Note: the PDK is modified. The flow below ran on IHP SG13G2 with a modified .lib file, in which the cells' delays, pin capacitances and power were randomly rescaled. The results are therefore not those of the original IHP SG13G2. The other PDK files (.lef, .gds, wire RC) are unchanged.

===== src/rtl/gmii_rx_frame_gen_if.sv =====
// Configuration, GMII and status bundle for the RX frame generator.
// master = generator side, slave = controller / GMII consumer side.
interface gmii_rx_frame_gen_if #(
  parameter int LEN_W = 14,
  parameter int CNT_W = 16
);
  logic             cfg_start;
  logic             cfg_stop;
  logic [LEN_W-1:0] cfg_len;
  logic [7:0]       cfg_seed;
  logic [CNT_W-1:0] cfg_count;
  logic [7:0]       cfg_ifg;
  logic [1:0]       cfg_err_mode;
  logic [7:0]       gmii_rxd;
  logic             gmii_rx_dv;
  logic             gmii_rx_er;
  logic             busy;
  logic             done;
  logic [CNT_W-1:0] frame_cnt;

  modport master (
    input  cfg_start, cfg_stop, cfg_len, cfg_seed, cfg_count, cfg_ifg, cfg_err_mode,
    output gmii_rxd, gmii_rx_dv, gmii_rx_er, busy, done, frame_cnt
  );

  modport slave (
    output cfg_start, cfg_stop, cfg_len, cfg_seed, cfg_count, cfg_ifg, cfg_err_mode,
    input  gmii_rxd, gmii_rx_dv, gmii_rx_er, busy, done, frame_cnt
  );
endinterface


===== src/rtl/gmii_rx_frame_gen.sv =====
// GMII receive-side frame generator: preamble, SFD, incrementing payload, CRC-32 FCS and IFG,
// with burst count, continuous mode, stop request and error injection.
module gmii_rx_frame_gen #(
  parameter int PREAMBLE_LEN = 7,
  parameter int LEN_W        = 14,
  parameter int CNT_W        = 16,
  parameter int IFG_MIN      = 12,
  parameter int ERR_POS      = 20
) (
  input  logic               lclk,
  input  logic               rst,
  gmii_rx_frame_gen_if.master bus
);
  // state | meaning
  // IDLE  | waiting for cfg_start, outputs at idle values
  // PRE   | preamble bytes 0x55
  // SFD   | start-of-frame delimiter 0xD5
  // DATA  | seeded incrementing payload
  // FCS   | four CRC-32 bytes, LSB first
  // IFG   | inter-frame gap, then next frame or IDLE
  localparam logic [2:0] S_IDLE = 3'd0;
  localparam logic [2:0] S_PRE  = 3'd1;
  localparam logic [2:0] S_SFD  = 3'd2;
  localparam logic [2:0] S_DATA = 3'd3;
  localparam logic [2:0] S_FCS  = 3'd4;
  localparam logic [2:0] S_IFG  = 3'd5;

  localparam int CW = (LEN_W > 8) ? LEN_W : 8;

  function automatic logic [31:0] crc_byte(input logic [31:0] c, input logic [7:0] d);
    logic [31:0] r;
    r = c ^ {24'h0, d};
    for (int b = 0; b < 8; b++) begin
      r = {1'b0, r[31:1]} ^ (r[0] ? 32'hEDB88320 : 32'h0);
    end
    return r;
  endfunction

  logic [2:0]       state_q, state_d;
  logic [CW-1:0]    cnt_q, cnt_d;
  logic [LEN_W-1:0] len_q, len_d;
  logic [7:0]       ifg_q, ifg_d;
  logic [7:0]       seed_q, seed_d;
  logic [CNT_W-1:0] count_q, count_d;
  logic [1:0]       mode_q, mode_d;
  logic             stop_q, stop_d;
  logic [7:0]       data_q, data_d;
  logic [LEN_W-1:0] didx_q, didx_d;
  logic [31:0]      crc_q, crc_d;
  logic [CNT_W-1:0] frame_cnt_q, frame_cnt_d;
  logic [7:0]       rxd_q, rxd_d;
  logic             dv_q, dv_d;
  logic             er_q, er_d;
  logic             busy_q, busy_d;
  logic             done_q, done_d;

  logic [LEN_W-1:0] nbytes;
  logic [CW-1:0]    ifg_load;

  assign nbytes   = (mode_q == 2'd3) ? (len_q >> 1) : len_q;
  assign ifg_load = CW'(ifg_q) - CW'(1);

  always_comb begin
    state_d     = state_q;
    cnt_d       = cnt_q;
    len_d       = len_q;
    ifg_d       = ifg_q;
    seed_d      = seed_q;
    count_d     = count_q;
    mode_d      = mode_q;
    stop_d      = stop_q;
    data_d      = data_q;
    didx_d      = didx_q;
    crc_d       = crc_q;
    frame_cnt_d = frame_cnt_q;

    if (state_q != S_IDLE && bus.cfg_stop) stop_d = 1'b1;

    case (state_q)
      S_IDLE: begin
        if (bus.cfg_start) begin
          state_d     = S_PRE;
          cnt_d       = CW'(PREAMBLE_LEN - 1);
          len_d       = (bus.cfg_len == '0) ? LEN_W'(1) : bus.cfg_len;
          ifg_d       = (bus.cfg_ifg < 8'(IFG_MIN)) ? 8'(IFG_MIN) : bus.cfg_ifg;
          seed_d      = bus.cfg_seed;
          count_d     = bus.cfg_count;
          mode_d      = bus.cfg_err_mode;
          stop_d      = 1'b0;
          data_d      = bus.cfg_seed;
          didx_d      = '0;
          crc_d       = 32'hFFFFFFFF;
          frame_cnt_d = '0;
        end
      end
      S_PRE: begin
        if (cnt_q == '0) state_d = S_SFD;
        else             cnt_d   = cnt_q - CW'(1);
      end
      S_SFD: begin
        // truncation of a one-byte frame leaves no payload at all
        if (nbytes == '0) begin
          state_d     = S_IFG;
          cnt_d       = ifg_load;
          frame_cnt_d = frame_cnt_q + CNT_W'(1);
        end else begin
          state_d = S_DATA;
          cnt_d   = CW'(nbytes - LEN_W'(1));
        end
      end
      S_DATA: begin
        data_d = data_q + 8'd1;
        didx_d = didx_q + LEN_W'(1);
        crc_d  = crc_byte(crc_q, data_q);
        if (cnt_q == '0) begin
          if (mode_q == 2'd3) begin
            state_d     = S_IFG;
            cnt_d       = ifg_load;
            frame_cnt_d = frame_cnt_q + CNT_W'(1);
          end else begin
            state_d = S_FCS;
            cnt_d   = CW'(3);
          end
        end else begin
          cnt_d = cnt_q - CW'(1);
        end
      end
      S_FCS: begin
        crc_d = {8'h00, crc_q[31:8]};
        if (cnt_q == '0) begin
          state_d     = S_IFG;
          cnt_d       = ifg_load;
          frame_cnt_d = frame_cnt_q + CNT_W'(1);
        end else begin
          cnt_d = cnt_q - CW'(1);
        end
      end
      S_IFG: begin
        if (cnt_q == '0) begin
          if ((count_q != '0 && frame_cnt_q == count_q) || stop_q || bus.cfg_stop) begin
            state_d = S_IDLE;
          end else begin
            state_d = S_PRE;
            cnt_d   = CW'(PREAMBLE_LEN - 1);
            data_d  = seed_q;
            didx_d  = '0;
            crc_d   = 32'hFFFFFFFF;
          end
        end else begin
          cnt_d = cnt_q - CW'(1);
        end
      end
      default: state_d = S_IDLE;
    endcase
  end

  // GMII outputs are registered from the current state, so they trail it by one cycle
  always_comb begin
    rxd_d  = 8'h07;
    dv_d   = 1'b0;
    er_d   = 1'b0;
    busy_d = (state_q != S_IDLE);
    done_d = (state_q == S_IDLE) && busy_q;
    case (state_q)
      S_PRE: begin
        rxd_d = 8'h55;
        dv_d  = 1'b1;
      end
      S_SFD: begin
        rxd_d = 8'hD5;
        dv_d  = 1'b1;
      end
      S_DATA: begin
        rxd_d = data_q;
        dv_d  = 1'b1;
        er_d  = (mode_q == 2'd2) && (didx_q == LEN_W'(ERR_POS));
      end
      S_FCS: begin
        rxd_d = ((mode_q == 2'd1) && (cnt_q == '0)) ? crc_q[7:0] : ~crc_q[7:0];
        dv_d  = 1'b1;
      end
      default: ;
    endcase
  end

  always_ff @(posedge lclk or posedge rst) begin
    if (rst) begin
      state_q     <= S_IDLE;
      cnt_q       <= '0;
      len_q       <= '0;
      ifg_q       <= '0;
      seed_q      <= '0;
      count_q     <= '0;
      mode_q      <= '0;
      stop_q      <= 1'b0;
      data_q      <= '0;
      didx_q      <= '0;
      crc_q       <= 32'hFFFFFFFF;
      frame_cnt_q <= '0;
      rxd_q       <= 8'h07;
      dv_q        <= 1'b0;
      er_q        <= 1'b0;
      busy_q      <= 1'b0;
      done_q      <= 1'b0;
    end else begin
      state_q     <= state_d;
      cnt_q       <= cnt_d;
      len_q       <= len_d;
      ifg_q       <= ifg_d;
      seed_q      <= seed_d;
      count_q     <= count_d;
      mode_q      <= mode_d;
      stop_q      <= stop_d;
      data_q      <= data_d;
      didx_q      <= didx_d;
      crc_q       <= crc_d;
      frame_cnt_q <= frame_cnt_d;
      rxd_q       <= rxd_d;
      dv_q        <= dv_d;
      er_q        <= er_d;
      busy_q      <= busy_d;
      done_q      <= done_d;
    end
  end

  assign bus.gmii_rxd   = rxd_q;
  assign bus.gmii_rx_dv = dv_q;
  assign bus.gmii_rx_er = er_q;
  assign bus.busy       = busy_q;
  assign bus.done       = done_q;
  assign bus.frame_cnt  = frame_cnt_q;
endmodule


===== src/flat_wrapper.sv =====
// flat-port wrapper written by rule: the top's interface ports become plain ports
module gmii_rx_frame_gen_flat 
#(
  parameter int PREAMBLE_LEN = 7,
  parameter int LEN_W        = 14,
  parameter int CNT_W        = 16,
  parameter int IFG_MIN      = 12,
  parameter int ERR_POS      = 20
)
  (lclk, rst, bus_cfg_start, bus_cfg_stop, bus_cfg_len, bus_cfg_seed, bus_cfg_count, bus_cfg_ifg, bus_cfg_err_mode, bus_gmii_rxd, bus_gmii_rx_dv, bus_gmii_rx_er, bus_busy, bus_done, bus_frame_cnt);
  gmii_rx_frame_gen_if #(.LEN_W(LEN_W), .CNT_W(CNT_W)) bus_i ();
  input  logic lclk;
  input  logic rst;
  input wire logic [$bits(bus_i.cfg_start)-1:0] bus_cfg_start;
  input wire logic [$bits(bus_i.cfg_stop)-1:0] bus_cfg_stop;
  input wire logic [$bits(bus_i.cfg_len)-1:0] bus_cfg_len;
  input wire logic [$bits(bus_i.cfg_seed)-1:0] bus_cfg_seed;
  input wire logic [$bits(bus_i.cfg_count)-1:0] bus_cfg_count;
  input wire logic [$bits(bus_i.cfg_ifg)-1:0] bus_cfg_ifg;
  input wire logic [$bits(bus_i.cfg_err_mode)-1:0] bus_cfg_err_mode;
  output wire logic [$bits(bus_i.gmii_rxd)-1:0] bus_gmii_rxd;
  output wire logic [$bits(bus_i.gmii_rx_dv)-1:0] bus_gmii_rx_dv;
  output wire logic [$bits(bus_i.gmii_rx_er)-1:0] bus_gmii_rx_er;
  output wire logic [$bits(bus_i.busy)-1:0] bus_busy;
  output wire logic [$bits(bus_i.done)-1:0] bus_done;
  output wire logic [$bits(bus_i.frame_cnt)-1:0] bus_frame_cnt;
  assign bus_i.cfg_start = bus_cfg_start;
  assign bus_i.cfg_stop = bus_cfg_stop;
  assign bus_i.cfg_len = bus_cfg_len;
  assign bus_i.cfg_seed = bus_cfg_seed;
  assign bus_i.cfg_count = bus_cfg_count;
  assign bus_i.cfg_ifg = bus_cfg_ifg;
  assign bus_i.cfg_err_mode = bus_cfg_err_mode;
  assign bus_gmii_rxd = bus_i.gmii_rxd;
  assign bus_gmii_rx_dv = bus_i.gmii_rx_dv;
  assign bus_gmii_rx_er = bus_i.gmii_rx_er;
  assign bus_busy = bus_i.busy;
  assign bus_done = bus_i.done;
  assign bus_frame_cnt = bus_i.frame_cnt;
  gmii_rx_frame_gen #(.PREAMBLE_LEN(PREAMBLE_LEN), .LEN_W(LEN_W), .CNT_W(CNT_W), .IFG_MIN(IFG_MIN), .ERR_POS(ERR_POS)) u_core (.lclk(lclk), .rst(rst), .bus(bus_i));
endmodule

===== config.mk =====
export PLATFORM = ihp-sg13g2
export DESIGN_NAME = gmii_rx_frame_gen_flat
export DESIGN_NICKNAME = d
export VERILOG_FILES = /design/src/rtl/gmii_rx_frame_gen_if.sv /design/src/rtl/gmii_rx_frame_gen.sv /design/src/flat_wrapper.sv
export SDC_FILE = /design/constraint.sdc
export NUM_CORES = 1
export LEC_CHECK = 0
export BUFFER_PORTS_ARGS = -buffer_cell sg13g2_buf_4
export CAP_MARGIN = 0
export CORE_AREA = 25 25 191 194
export CTS_BUF_LIST = sg13g2_buf_4 sg13g2_buf_8 sg13g2_buf_16
export DETAILED_ROUTE_END_ITERATION = 10
export DIE_AREA = 0 0 216 219
export HOLD_SLACK_MARGIN = 0.06
export LIB_FILES = /design/modified/sg13g2_stdcell_typ_1p20V_25C.lib
export PLACE_DENSITY_LB_ADDON = 0.3
export SYNTH_ARGS = -nofsm -noshare
export SYNTH_HDL_FRONTEND = slang
export SYNTH_SLANG_ARGS = --single-unit

===== constraint.sdc =====
create_clock -name lclk -period 7.1 [get_ports lclk]
set_clock_uncertainty 0.1 [all_clocks]
set_input_delay 0.71 -clock lclk [delete_from_list [all_inputs] [get_ports lclk]]
set_output_delay 0.71 -clock lclk [all_outputs]
set_load 0.05 [all_outputs]

===== ihp-sg13g2_excerpts/config.mk =====
# Excerpt of ihp-sg13g2/config.mk
# The design's config.mk overrides what is set with ?=.
export DONT_USE_CELLS += \
sg13g2_lgcp_1 \
sg13g2_sighold \
sg13g2_slgcp_1 \
sg13g2_dfrbp_2
export IO_PLACER_V ?= Metal2
export IO_PLACER_H ?= Metal3
export MIN_ROUTING_LAYER    ?= Metal2
export MAX_ROUTING_LAYER    ?= Metal5

===== ihp-sg13g2_excerpts/tech.lef =====
# Excerpt of ihp-sg13g2/lef/sg13g2_tech.lef
LAYER Metal1
  TYPE ROUTING ;
  DIRECTION HORIZONTAL ;
  PITCH 0.42 ;
  WIDTH 0.16 ;
END Metal1
LAYER Metal2
  TYPE ROUTING ;
  DIRECTION VERTICAL ;
  PITCH 0.48 ;
  WIDTH 0.20 ;
END Metal2
LAYER Metal3
  TYPE ROUTING ;
  DIRECTION HORIZONTAL ;
  PITCH 0.42 ;
  WIDTH 0.20 ;
END Metal3
LAYER Metal4
  TYPE ROUTING ;
  DIRECTION VERTICAL ;
  PITCH 0.48 ;
  WIDTH 0.20 ;
END Metal4
LAYER Metal5
  TYPE ROUTING ;
  DIRECTION HORIZONTAL ;
  PITCH 0.42 ;
  WIDTH 0.20 ;
END Metal5
# Excerpt of ihp-sg13g2/lef/sg13g2_stdcell.lef
SITE CoreSite
  CLASS CORE ;
  SIZE 0.48 BY 3.78 ;
END CoreSite

===== ihp-sg13g2_excerpts/setRC.tcl =====
# Excerpt of ihp-sg13g2/setRC.tcl
# kohm/um and pF/um, for estimates until the routed wires are extracted.
set_layer_rc -layer Metal2 -resistance 2.53519E-03 -capacitance 1.69121E-04
set_layer_rc -layer Metal3 -resistance 1.54329E-03 -capacitance 1.82832E-04
set_layer_rc -layer Metal4 -resistance 6.31424E-04 -capacitance 1.66454E-04
set_layer_rc -layer Metal5 -resistance 6.84051E-04 -capacitance 8.57431E-05
set_wire_rc -signal -resistance 2.07259E-03 -capacitance 1.73072E-04
set_wire_rc -clock -resistance 2.48603E-03 -capacitance 1.44812E-04

===== ihp-sg13g2_excerpts/modified/cells.lib =====
/* modified .lib (not the original values) */
/* Excerpt of the modified library that the flow read. It holds, for a selection of cell families,
   the type with the most instances after synthesis. It also covers part of the worst setup path
   after layout. Delay tables are given for some arcs of that path, cut to the rows and columns near
   its slews and loads. The other tables are samples, cut to their first index points. Other cells,
   attributes and tables are omitted. */
/* /design/modified/sg13g2_stdcell_typ_1p20V_25C.lib (modified) */
library (sg13g2_stdcell_typ_1p20V_25C) {
  delay_model : table_lookup;
  capacitive_load_unit (1,pf);
  leakage_power_unit : "1pW";
  time_unit : "1ns";
  voltage_unit : "1V";
  nom_voltage : 1.2;
  power_lut_template (POWER_7x7ds1) {
    variable_1 : input_transition_time;
    variable_2 : total_output_net_capacitance;
  }
  lu_table_template (TIMING_DELAY_7x7ds1) {
    variable_1 : input_net_transition;
    variable_2 : total_output_net_capacitance;
  }
  power_lut_template (passive_POWER_7x1ds1) {
    variable_1 : input_transition_time;
  }
  cell (sg13g2_a21oi_1) {
    area : 9.072;
    cell_leakage_power : 57.2385;
    pin (Y) {
      direction : "output";
      function : "!((A1*A2)+B1)";
      timing () {
        related_pin : "A2";
        timing_sense : negative_unate;
        timing_type : combinational;
        cell_fall (TIMING_DELAY_7x7ds1) {
          index_1 ("0.0186, 0.0966, 0.174");
          index_2 ("0.0234, 0.039");
          values ( \
            "0.186628, 0.273042", \
            "0.237037, 0.324167", \
            "0.280696, 0.371334" \
          );
        }
      }
    }
    pin (A1) {
      direction : "input";
      capacitance : 0.00310434;
    }
    pin (A2) {
      direction : "input";
      capacitance : 0.00314097;
    }
    pin (B1) {
      direction : "input";
      capacitance : 0.00296464;
    }
  }
  cell (sg13g2_and2_1) {
    area : 9.072;
    cell_leakage_power : 121.097;
    pin (X) {
      direction : "output";
      function : "(A*B)";
    }
    pin (A) {
      direction : "input";
      capacitance : 0.00236458;
    }
    pin (B) {
      direction : "input";
      capacitance : 0.00235859;
    }
  }
  cell (sg13g2_and3_1) {
    area : 12.7008;
    pin (X) {
      direction : "output";
      function : "(A*B*C)";
      timing () {
        related_pin : "B";
        timing_sense : positive_unate;
        timing_type : combinational;
        cell_rise (TIMING_DELAY_7x7ds1) {
          index_1 ("0.174, 0.3294");
          index_2 ("0.001, 0.0234");
          values ( \
            "0.233411, 0.352526", \
            "0.285386, 0.409263" \
          );
        }
      }
    }
    pin (A) {
      direction : "input";
      capacitance : 0.00235822;
    }
    pin (B) {
      direction : "input";
      capacitance : 0.0023384;
    }
    pin (C) {
      direction : "input";
      capacitance : 0.00234591;
    }
  }
  cell (sg13g2_buf_1) {
    area : 7.2576;
    cell_leakage_power : 79.4282;
    pin (X) {
      direction : "output";
      function : "A";
      timing () {
        related_pin : "A";
        timing_sense : positive_unate;
        timing_type : combinational;
        cell_rise (TIMING_DELAY_7x7ds1) {
          index_1 ("0.0966, 0.174, 0.3294, 0.6408, 1.263");
          index_2 ("0.039, 0.0648");
          values ( \
            "0.212163, 0.291159", \
            "0.235777, 0.314907", \
            "0.270805, 0.349577", \
            "0.321329, 0.400001", \
            "0.394023, 0.472067" \
          );
        }
      }
    }
    pin (A) {
      direction : "input";
      capacitance : 0.0024671;
    }
  }
  cell (sg13g2_dfrbpq_1) {
    area : 48.9888;
    cell_leakage_power : 285.889;
    pin (Q) {
      direction : "output";
      function : "IQ";
      timing () {
        related_pin : "CLK";
        timing_sense : non_unate;
        timing_type : rising_edge;
        cell_rise (TIMING_DELAY_7x7ds1) {
          index_1 ("0.0186, 0.0966");
          index_2 ("0.0234, 0.039, 0.0648");
          values ( \
            "0.341196, 0.407903, 0.518583", \
            "0.399941, 0.466826, 0.576955" \
          );
        }
      }
    }
    pin (CLK) {
      direction : "input";
      capacitance : 0.00293586;
      internal_power () {
        rise_power (passive_POWER_7x1ds1) {
          index_1 ("0.0186, 0.0966");
          values ( \
            "0.00629668, 0.00607648" \
          );
        }
      }
    }
    pin (D) {
      direction : "input";
      capacitance : 0.0015048;
    }
    pin (RESET_B) {
      direction : "input";
      capacitance : 0.00539186;
    }
    ff (IQ,IQN) {
      clear : "RESET_B'";
      clocked_on : "CLK";
      next_state : "D";
    }
  }
  cell (sg13g2_inv_1) {
    area : 5.4432;
    cell_leakage_power : 63.6332;
    pin (Y) {
      direction : "output";
      function : "!(A)";
      timing () {
        related_pin : "A";
        timing_sense : negative_unate;
        timing_type : combinational;
        cell_rise (TIMING_DELAY_7x7ds1) {
          index_1 ("0.0186, 0.0966");
          index_2 ("0.001, 0.0234");
          values ( \
            "0.0310527, 0.128194", \
            "0.0601484, 0.192342" \
          );
        }
      }
    }
    pin (A) {
      direction : "input";
      capacitance : 0.00326889;
    }
  }
  cell (sg13g2_mux2_1) {
    area : 18.144;
    cell_leakage_power : 165.047;
    pin (X) {
      direction : "output";
      function : "(!S*A0)+(S*A1)";
      timing () {
        related_pin : "A0";
        timing_sense : positive_unate;
        timing_type : combinational;
        cell_rise (TIMING_DELAY_7x7ds1) {
          index_1 ("0.0186, 0.0966, 0.174");
          index_2 ("0.001, 0.0234, 0.039");
          values ( \
            "0.101091, 0.191455, 0.248255", \
            "0.146533, 0.237323, 0.294246", \
            "0.177456, 0.269389, 0.326495" \
          );
        }
      }
    }
    pin (A0) {
      direction : "input";
      capacitance : 0.00389277;
    }
    pin (A1) {
      direction : "input";
      capacitance : 0.00403845;
    }
    pin (S) {
      direction : "input";
      capacitance : 0.00707043;
    }
  }
  cell (sg13g2_nand2_1) {
    area : 7.2576;
    cell_leakage_power : 55.247;
    pin (Y) {
      direction : "output";
      function : "!(A*B)";
      timing () {
        related_pin : "A";
        timing_sense : negative_unate;
        timing_type : combinational;
        cell_rise (TIMING_DELAY_7x7ds1) {
          index_1 ("0.0186, 0.0966");
          index_2 ("0.001, 0.0234");
          values ( \
            "0.0229452, 0.0877289", \
            "0.0441427, 0.130808" \
          );
        }
      }
    }
    pin (A) {
      direction : "input";
      capacitance : 0.00328996;
    }
    pin (B) {
      direction : "input";
      capacitance : 0.00339506;
    }
  }
  cell (sg13g2_nor2_1) {
    area : 7.2576;
    cell_leakage_power : 72.9727;
    pin (Y) {
      direction : "output";
      function : "!(A+B)";
    }
    pin (A) {
      direction : "input";
      capacitance : 0.00383126;
    }
    pin (B) {
      direction : "input";
      capacitance : 0.00367802;
    }
  }
  cell (sg13g2_nor4_1) {
    area : 10.8864;
    pin (Y) {
      direction : "output";
      function : "!(A+B+C+D)";
      timing () {
        related_pin : "A";
        timing_sense : negative_unate;
        timing_type : combinational;
        cell_rise (TIMING_DELAY_7x7ds1) {
          index_1 ("0.0186, 0.0966");
          index_2 ("0.001, 0.0234");
          values ( \
            "0.164535, 0.543295", \
            "0.200449, 0.580316" \
          );
        }
      }
    }
    pin (A) {
      direction : "input";
      capacitance : 0.0037633;
    }
    pin (B) {
      direction : "input";
      capacitance : 0.00378378;
    }
    pin (C) {
      direction : "input";
      capacitance : 0.00374514;
    }
    pin (D) {
      direction : "input";
      capacitance : 0.00356906;
    }
  }
  cell (sg13g2_o21ai_1) {
    area : 9.072;
    cell_leakage_power : 68.3856;
    pin (Y) {
      direction : "output";
      function : "!((A1+A2)*B1)";
      timing () {
        related_pin : "A1";
        timing_sense : negative_unate;
        timing_type : combinational;
        cell_fall (TIMING_DELAY_7x7ds1) {
          index_1 ("0.174, 0.3294");
          index_2 ("0.001, 0.0234, 0.039");
          values ( \
            "0.130335, 0.299132, 0.397377", \
            "0.161631, 0.369096, 0.478429" \
          );
        }
      }
      internal_power () {
        related_pin : "B1";
        rise_power (POWER_7x7ds1) {
          index_1 ("0.0186, 0.0966");
          index_2 ("0.001, 0.0234");
          values ( \
            "0.00108747, 0.00141724", \
            "0.000988987, 0.00126568" \
          );
        }
      }
    }
    pin (A1) {
      direction : "input";
      capacitance : 0.00472017;
    }
    pin (A2) {
      direction : "input";
      capacitance : 0.00467684;
    }
    pin (B1) {
      direction : "input";
      capacitance : 0.00449348;
    }
  }
  cell (sg13g2_or2_1) {
    area : 9.072;
    cell_leakage_power : 62.0433;
    pin (X) {
      direction : "output";
      function : "(A+B)";
      timing () {
        related_pin : "A";
        timing_sense : positive_unate;
        timing_type : combinational;
        cell_rise (TIMING_DELAY_7x7ds1) {
          index_1 ("0.0186, 0.0966, 0.174");
          index_2 ("0.001, 0.0234");
          values ( \
            "0.0687674, 0.149256", \
            "0.114107, 0.195234", \
            "0.143346, 0.225534" \
          );
        }
      }
    }
    pin (A) {
      direction : "input";
      capacitance : 0.00261688;
    }
    pin (B) {
      direction : "input";
      capacitance : 0.00243495;
    }
  }
  cell (sg13g2_xnor2_1) {
    area : 14.5152;
    cell_leakage_power : 181.133;
    pin (Y) {
      direction : "output";
      function : "!(A^B)";
      internal_power () {
        related_pin : "B";
        rise_power (POWER_7x7ds1) {
          index_1 ("0.0186, 0.0966");
          index_2 ("0.001, 0.0234");
          values ( \
            "0.00445461, 0.0044361", \
            "0.00426578, 0.00435407" \
          );
        }
      }
    }
    pin (A) {
      direction : "input";
      capacitance : 0.00556557;
    }
    pin (B) {
      direction : "input";
      capacitance : 0.00503743;
    }
  }
  cell (sg13g2_xor2_1) {
    area : 14.5152;
    pin (X) {
      direction : "output";
      function : "(A^B)";
      timing () {
        related_pin : "A";
        timing_sense : non_unate;
        timing_type : combinational;
        cell_fall (TIMING_DELAY_7x7ds1) {
          index_1 ("0.174, 0.3294");
          index_2 ("0.001, 0.0234, 0.039");
          values ( \
            "0.103408, 0.233709, 0.308913", \
            "0.133055, 0.293444, 0.377353" \
          );
        }
      }
    }
    pin (A) {
      direction : "input";
      capacitance : 0.00568782;
    }
    pin (B) {
      direction : "input";
      capacitance : 0.00508425;
    }
  }
}

Results with the modified .lib:
The excerpt's cells in the synthesized netlist.
Instances and area: o21ai_1 (count 155, area 1406.2 um2); dfrbpq_1 (count 148, area 7250.3 um2); nor2_1 (count 82, area 595.1 um2); xnor2_1 (count 72, area 1045.1 um2); nand2_1 (count 65, area 471.7 um2); inv_1 (count 61, area 332.0 um2); buf_1 (count 57, area 413.7 um2); mux2_1 (count 47, area 852.8 um2); a21oi_1 (count 42, area 381.0 um2); xor2_1 (count 24, area 348.4 um2); nor4_1 (count 22, area 239.5 um2); and2_1 (count 19, area 172.4 um2); or2_1 (count 7, area 63.5 um2); and3_1 (count 5, area 63.5 um2); other types (20) (count 251, area 2812.8 um2); total (count 1057, area 16448.1 um2).

Slew, load and delay along the final worst setup path. With extracted wires. A load is pins plus wire; the timer also models wire resistance, so a delay can differ from the table's value at that load.

Path type: reg2reg. Clock arrival at the launching flip-flop: 0.4228 ns.

Arcs: dfrbpq_1 (timing arc CLK to Q, edges rise to rise, input wire delay 0.0000 ns, slew at the input 0.0297 ns, load capacitance 0.0380 pF, arc delay 0.4116 ns, arrival at the output 0.8344 ns); xor2_1 (timing arc A to X, edges rise to fall, input wire delay 0.0008 ns, slew at the input 0.2451 ns, load capacitance 0.0046 pF, arc delay 0.1402 ns, arrival at the output 0.9754 ns); nor4_1 (timing arc A to Y, edges fall to rise, input wire delay 0.0000 ns, slew at the input 0.0817 ns, load capacitance 0.0076 pF, arc delay 0.3063 ns, arrival at the output 1.2817 ns); and3_1 (timing arc B to X, edges rise to rise, input wire delay 0.0001 ns, slew at the input 0.2639 ns, load capacitance 0.0188 pF, arc delay 0.3599 ns, arrival at the output 1.6418 ns); a21oi_1 (timing arc A2 to Y, edges rise to fall, input wire delay 0.0005 ns, slew at the input 0.1456 ns, load capacitance 0.0268 pF, arc delay 0.2837 ns, arrival at the output 1.9260 ns); a221oi_1 (timing arc B1 to Y, edges fall to rise, input wire delay 0.0006 ns, slew at the input 0.2586 ns, load capacitance 0.0374 pF, arc delay 0.6814 ns, arrival at the output 2.6080 ns); buf_1 (timing arc A to X, edges rise to rise, input wire delay 0.0010 ns, slew at the input 0.6982 ns, load capacitance 0.0428 pF, arc delay 0.3391 ns, arrival at the output 2.9480 ns); buf_1 (timing arc A to X, edges rise to rise, input wire delay 0.0007 ns, slew at the input 0.2002 ns, load capacitance 0.0522 pF, arc delay 0.2818 ns, arrival at the output 3.2306 ns); o21ai_1 (timing arc A1 to Y, edges rise to fall, input wire delay 0.0007 ns, slew at the input 0.2394 ns, load capacitance 0.0057 pF, arc delay 0.1820 ns, arrival at the output 3.4132 ns); o21ai_1 (timing arc B1 to Y, edges fall to rise, input wire delay 0.0000 ns, slew at the input 0.1104 ns, load capacitance 0.0039 pF, arc delay 0.0949 ns, arrival at the output 3.5082 ns).

Data arrival time: 3.5082 ns. Required time: 7.1839 ns. Slack: 3.6757 ns.

Results with the modified .lib:
==> metrics.yaml <==
violations: "max-fanout violations"
core-area_um2: 27460
critical_path.max_stage_delay_ns: 0.68
finalPower_mw: 3.385
grt_max_degree: 17
cp-end-kind: "register"
worstSetupStartpointType: "register"
clk_path_buf_depth: 3
drv_cap: 0
multi_input_area_um2: 7987
worst_slack_ns: 3.676
rows: 44
vias: 7867
insertion_delay_ns: 0.42
finalCritPeriodShare_pct: 48.23
outcome: "finished with violations"
io_buffers: 79
stdcell_count: 1181
cts_tree: "built"
antenna_found_initial: 0
grt_util_all_layers_pct: 9.041
areaGrowthSynthToFinish_pct: 14.91
drt-initial-drc-count: 537
htreeDepth: 5
sw_frac_of_total_pct: 45.84
holdBufCountCts: 0
ir_drop_uv: 3662
layout_common_cells: "o21ai_1 (155), dfrbpq_1 (148), buf_1 (85)"
p_sw_mw: 1.552
p_comb_share_pct: 43.5
path_clk_slew_ns: 0.03
internal_power_mw: 1.833
p_seq_share_pct: 33.2
drc: 0
dp_slack_ns: 3.763
synth-seq-cells: 148
grt_first_pass_wirelength_mm: 51.18
required_ns: 7.18
place.gp.congestion: 0.5014
cts_buffers: 49
dpl.hpwl_mm: 24.41
dieArea_um2: 47300
period_needed_ns: 3.424
via_per_inst: 6.661
synth_top_cell_by_area: "dfrbpq_1"
dp.cells: 1120
fmax_mhz: 292.0
cp_slowest_cell: "a221oi_1"
worst_pin_slew_ns: 0.8840
ys_types: 34
synthFlopType: "dfrbpq_1"
taps: 0
cts.repair.resized: 0
synth_nets: 1109
root_buffer: "buf_8"
cp_num_buf_inv: 2
synth_area_leaders: "dfrbpq_1 (44%), o21ai_1 (8.5%), xnor2_1 (6.4%)"
crit_arrival_ns: 3.51
hold_ws_ns: 0.3493
synth_cells: 1057
fill_cells: 1306
crit_chain: "xor2_1 -> nor4_1 -> and3_1 -> a21oi_1 -> a221oi_1 -> buf_1 -> buf_1 -> o21ai_1 -> o21ai_1"
power_per_cell_area_nw_per_um2: 179.1
wl_per_cell_um: 27.50
synth_area_um2: 16450
yosysSeqAreaShare_pct: 44.08
fin_nets: 1223
finalHoldViolCount: 0
critPathTopFamily: "compound AO/OA/AOI/OAI gates"
yosys_warnings: 1
dr.pass1.iters: 5
drt-total-wl_mm: 32.47
total_leakage_power_nw: 397.4
start_util_pct: 59.90
rsz0062_at_grt: "false"
fp.dieH_um: 219
fanout_violations: 1
path_class: "register to register"
final_antenna_net_count: 0
pwr-share-clk_pct: 23.3
die_x_um: 216
cts_sinks: 148
final_common_cell: "o21ai_1"
overflow: 0
worstHoldPathType: "register to register"
cp_max_fo: 8
synth.top_cell.area_share_pct: 44.08
slew_headroom_pct: 64.74
finalMaxSlewViolations: 0
ios: 80
drive_above_1_share_pct: 12.02
seq_area_um2: 7250
setup_tns_ns: 0
syn_avg_cell_area_um2: 15.56
grt_pass1_vias: 7877
post-cts-setup-buffers: 0
diodes: 0
finalSetupViolations: 0
==> final timing paths <==
kind / start / end / slack (ns) / cells past startpoint
hold reg to reg: u_core.bus.busy / u_core.bus.done / 0.35 / 1
setup reg to reg: u_core.bus.frame_cnt[5] / u_core.data_q[5] / 3.68 / 9
hold / removal: u_core.bus.busy / u_core.bus.done / 0.35 / 1
max in group asynchronous: rst / u_core.bus.frame_cnt[14] / 4.98 / 6
setup / recovery: u_core.bus.frame_cnt[5] / u_core.data_q[5] / 3.68 / 9
min in group asynchronous: rst / u_core.data_q[6] / 0.74 / 2
==> kinds of logic after synthesis <==
| kind of cell | after synthesis | share of synthesized area [%] |
|---|---|---|
| muxes | 47 | 5.185 |
| and+or+nand+nor | 329 | 18.15 |
| xor gates and xnor gates | 96 | 8.472 |
| AOI/OAI and AO/OA | 275 | 16.75 |
| DFF | 148 | 44.08 |
| buffers and inverters | 162 | 7.369 |
==> area by class of cell <==
cell class | count | area share (%)
timing repair buffer | 164 | 9.330
clock inverter | 12 | 0.3456
clock buffer | 49 | 7.957
inverter | 61 | 1.757
multi-input combinational | 747 | 42.25
sequential | 148 | 38.36
==> stage by stage <==
step / area, µm² / util [%]
final: 18900 / 68.83
after global routing: 18900 / 68.83
after CTS: 18900 / 68.83
after detailed placement: 17330 / 63.11
after global placement: 17330 / 63.11
after floorplan: 16450 / -
==> worst reg2reg max path, delay by kind of cell, from the launching register on <==
kind | cells | stage delay (ns)
compound gates | 4 | 1.23
simple gates | 2 | 0.67
buf+inv | 2 | 0.62
flops | 1 | 0.41
xor+xnor | 1 | 0.14
==> cell usage after synthesis (6+ instances only) <==
cell type	n
a21o_1	22
a21oi_1	42
a221oi_1	21
a22oi_1	34
and2_1	19
and4_1	7
buf_1	57
buf_2	35
buf_4	7
dfrbpq_1	148
inv_1	61
mux2_1	47
nand2_1	65
nand2b_1	18
nand3_1	33
nand3b_1	6
nand4_1	13
nor2_1	82
nor2b_1	8
nor3_1	24
nor4_1	22
o21ai_1	155
or2_1	7
xnor2_1	72
xor2_1	24
==> metal layers <==
layer   wire length (µm)  global-route usage (%)
Metal2             16910                   22.88
Metal5                40                       0
Metal3             14360                   14.16
Metal4              1165                  0.1206
==> power by group through the flow <==
stage	clock network, mW	logic, mW	registers (mW)
2_1_floorplan	0	1.18	1.04
3_3_place_gp	0	1.41	1.12
3_5_place_dp	0	1.43	1.13
4_1_cts	0.794	1.46	1.12
5_1_grt	0.835	1.63	1.15
6_report	0.789	1.47	1.12
==> sequential cells by signal, summed over array words and instances, names as in the netlist <==
signal / count
u_core.bus.gmii_rxd: 8
u_core.bus.busy: 1
u_core.bus.done: 1
u_core.count_q: 16
u_core.mode_q: 2
u_core.didx_q: 14
u_core.state_q: 3
u_core.stop_q: 1
u_core.seed_q: 8
u_core.cnt_q: 14
u_core.crc_q: 32
u_core.bus.gmii_rx_er: 1
u_core.ifg_q: 8
u_core.bus.frame_cnt: 16
u_core.data_q: 8
u_core.len_q: 14
u_core.bus.gmii_rx_dv: 1
No activity file was read; power rests on OpenSTA's default activity.
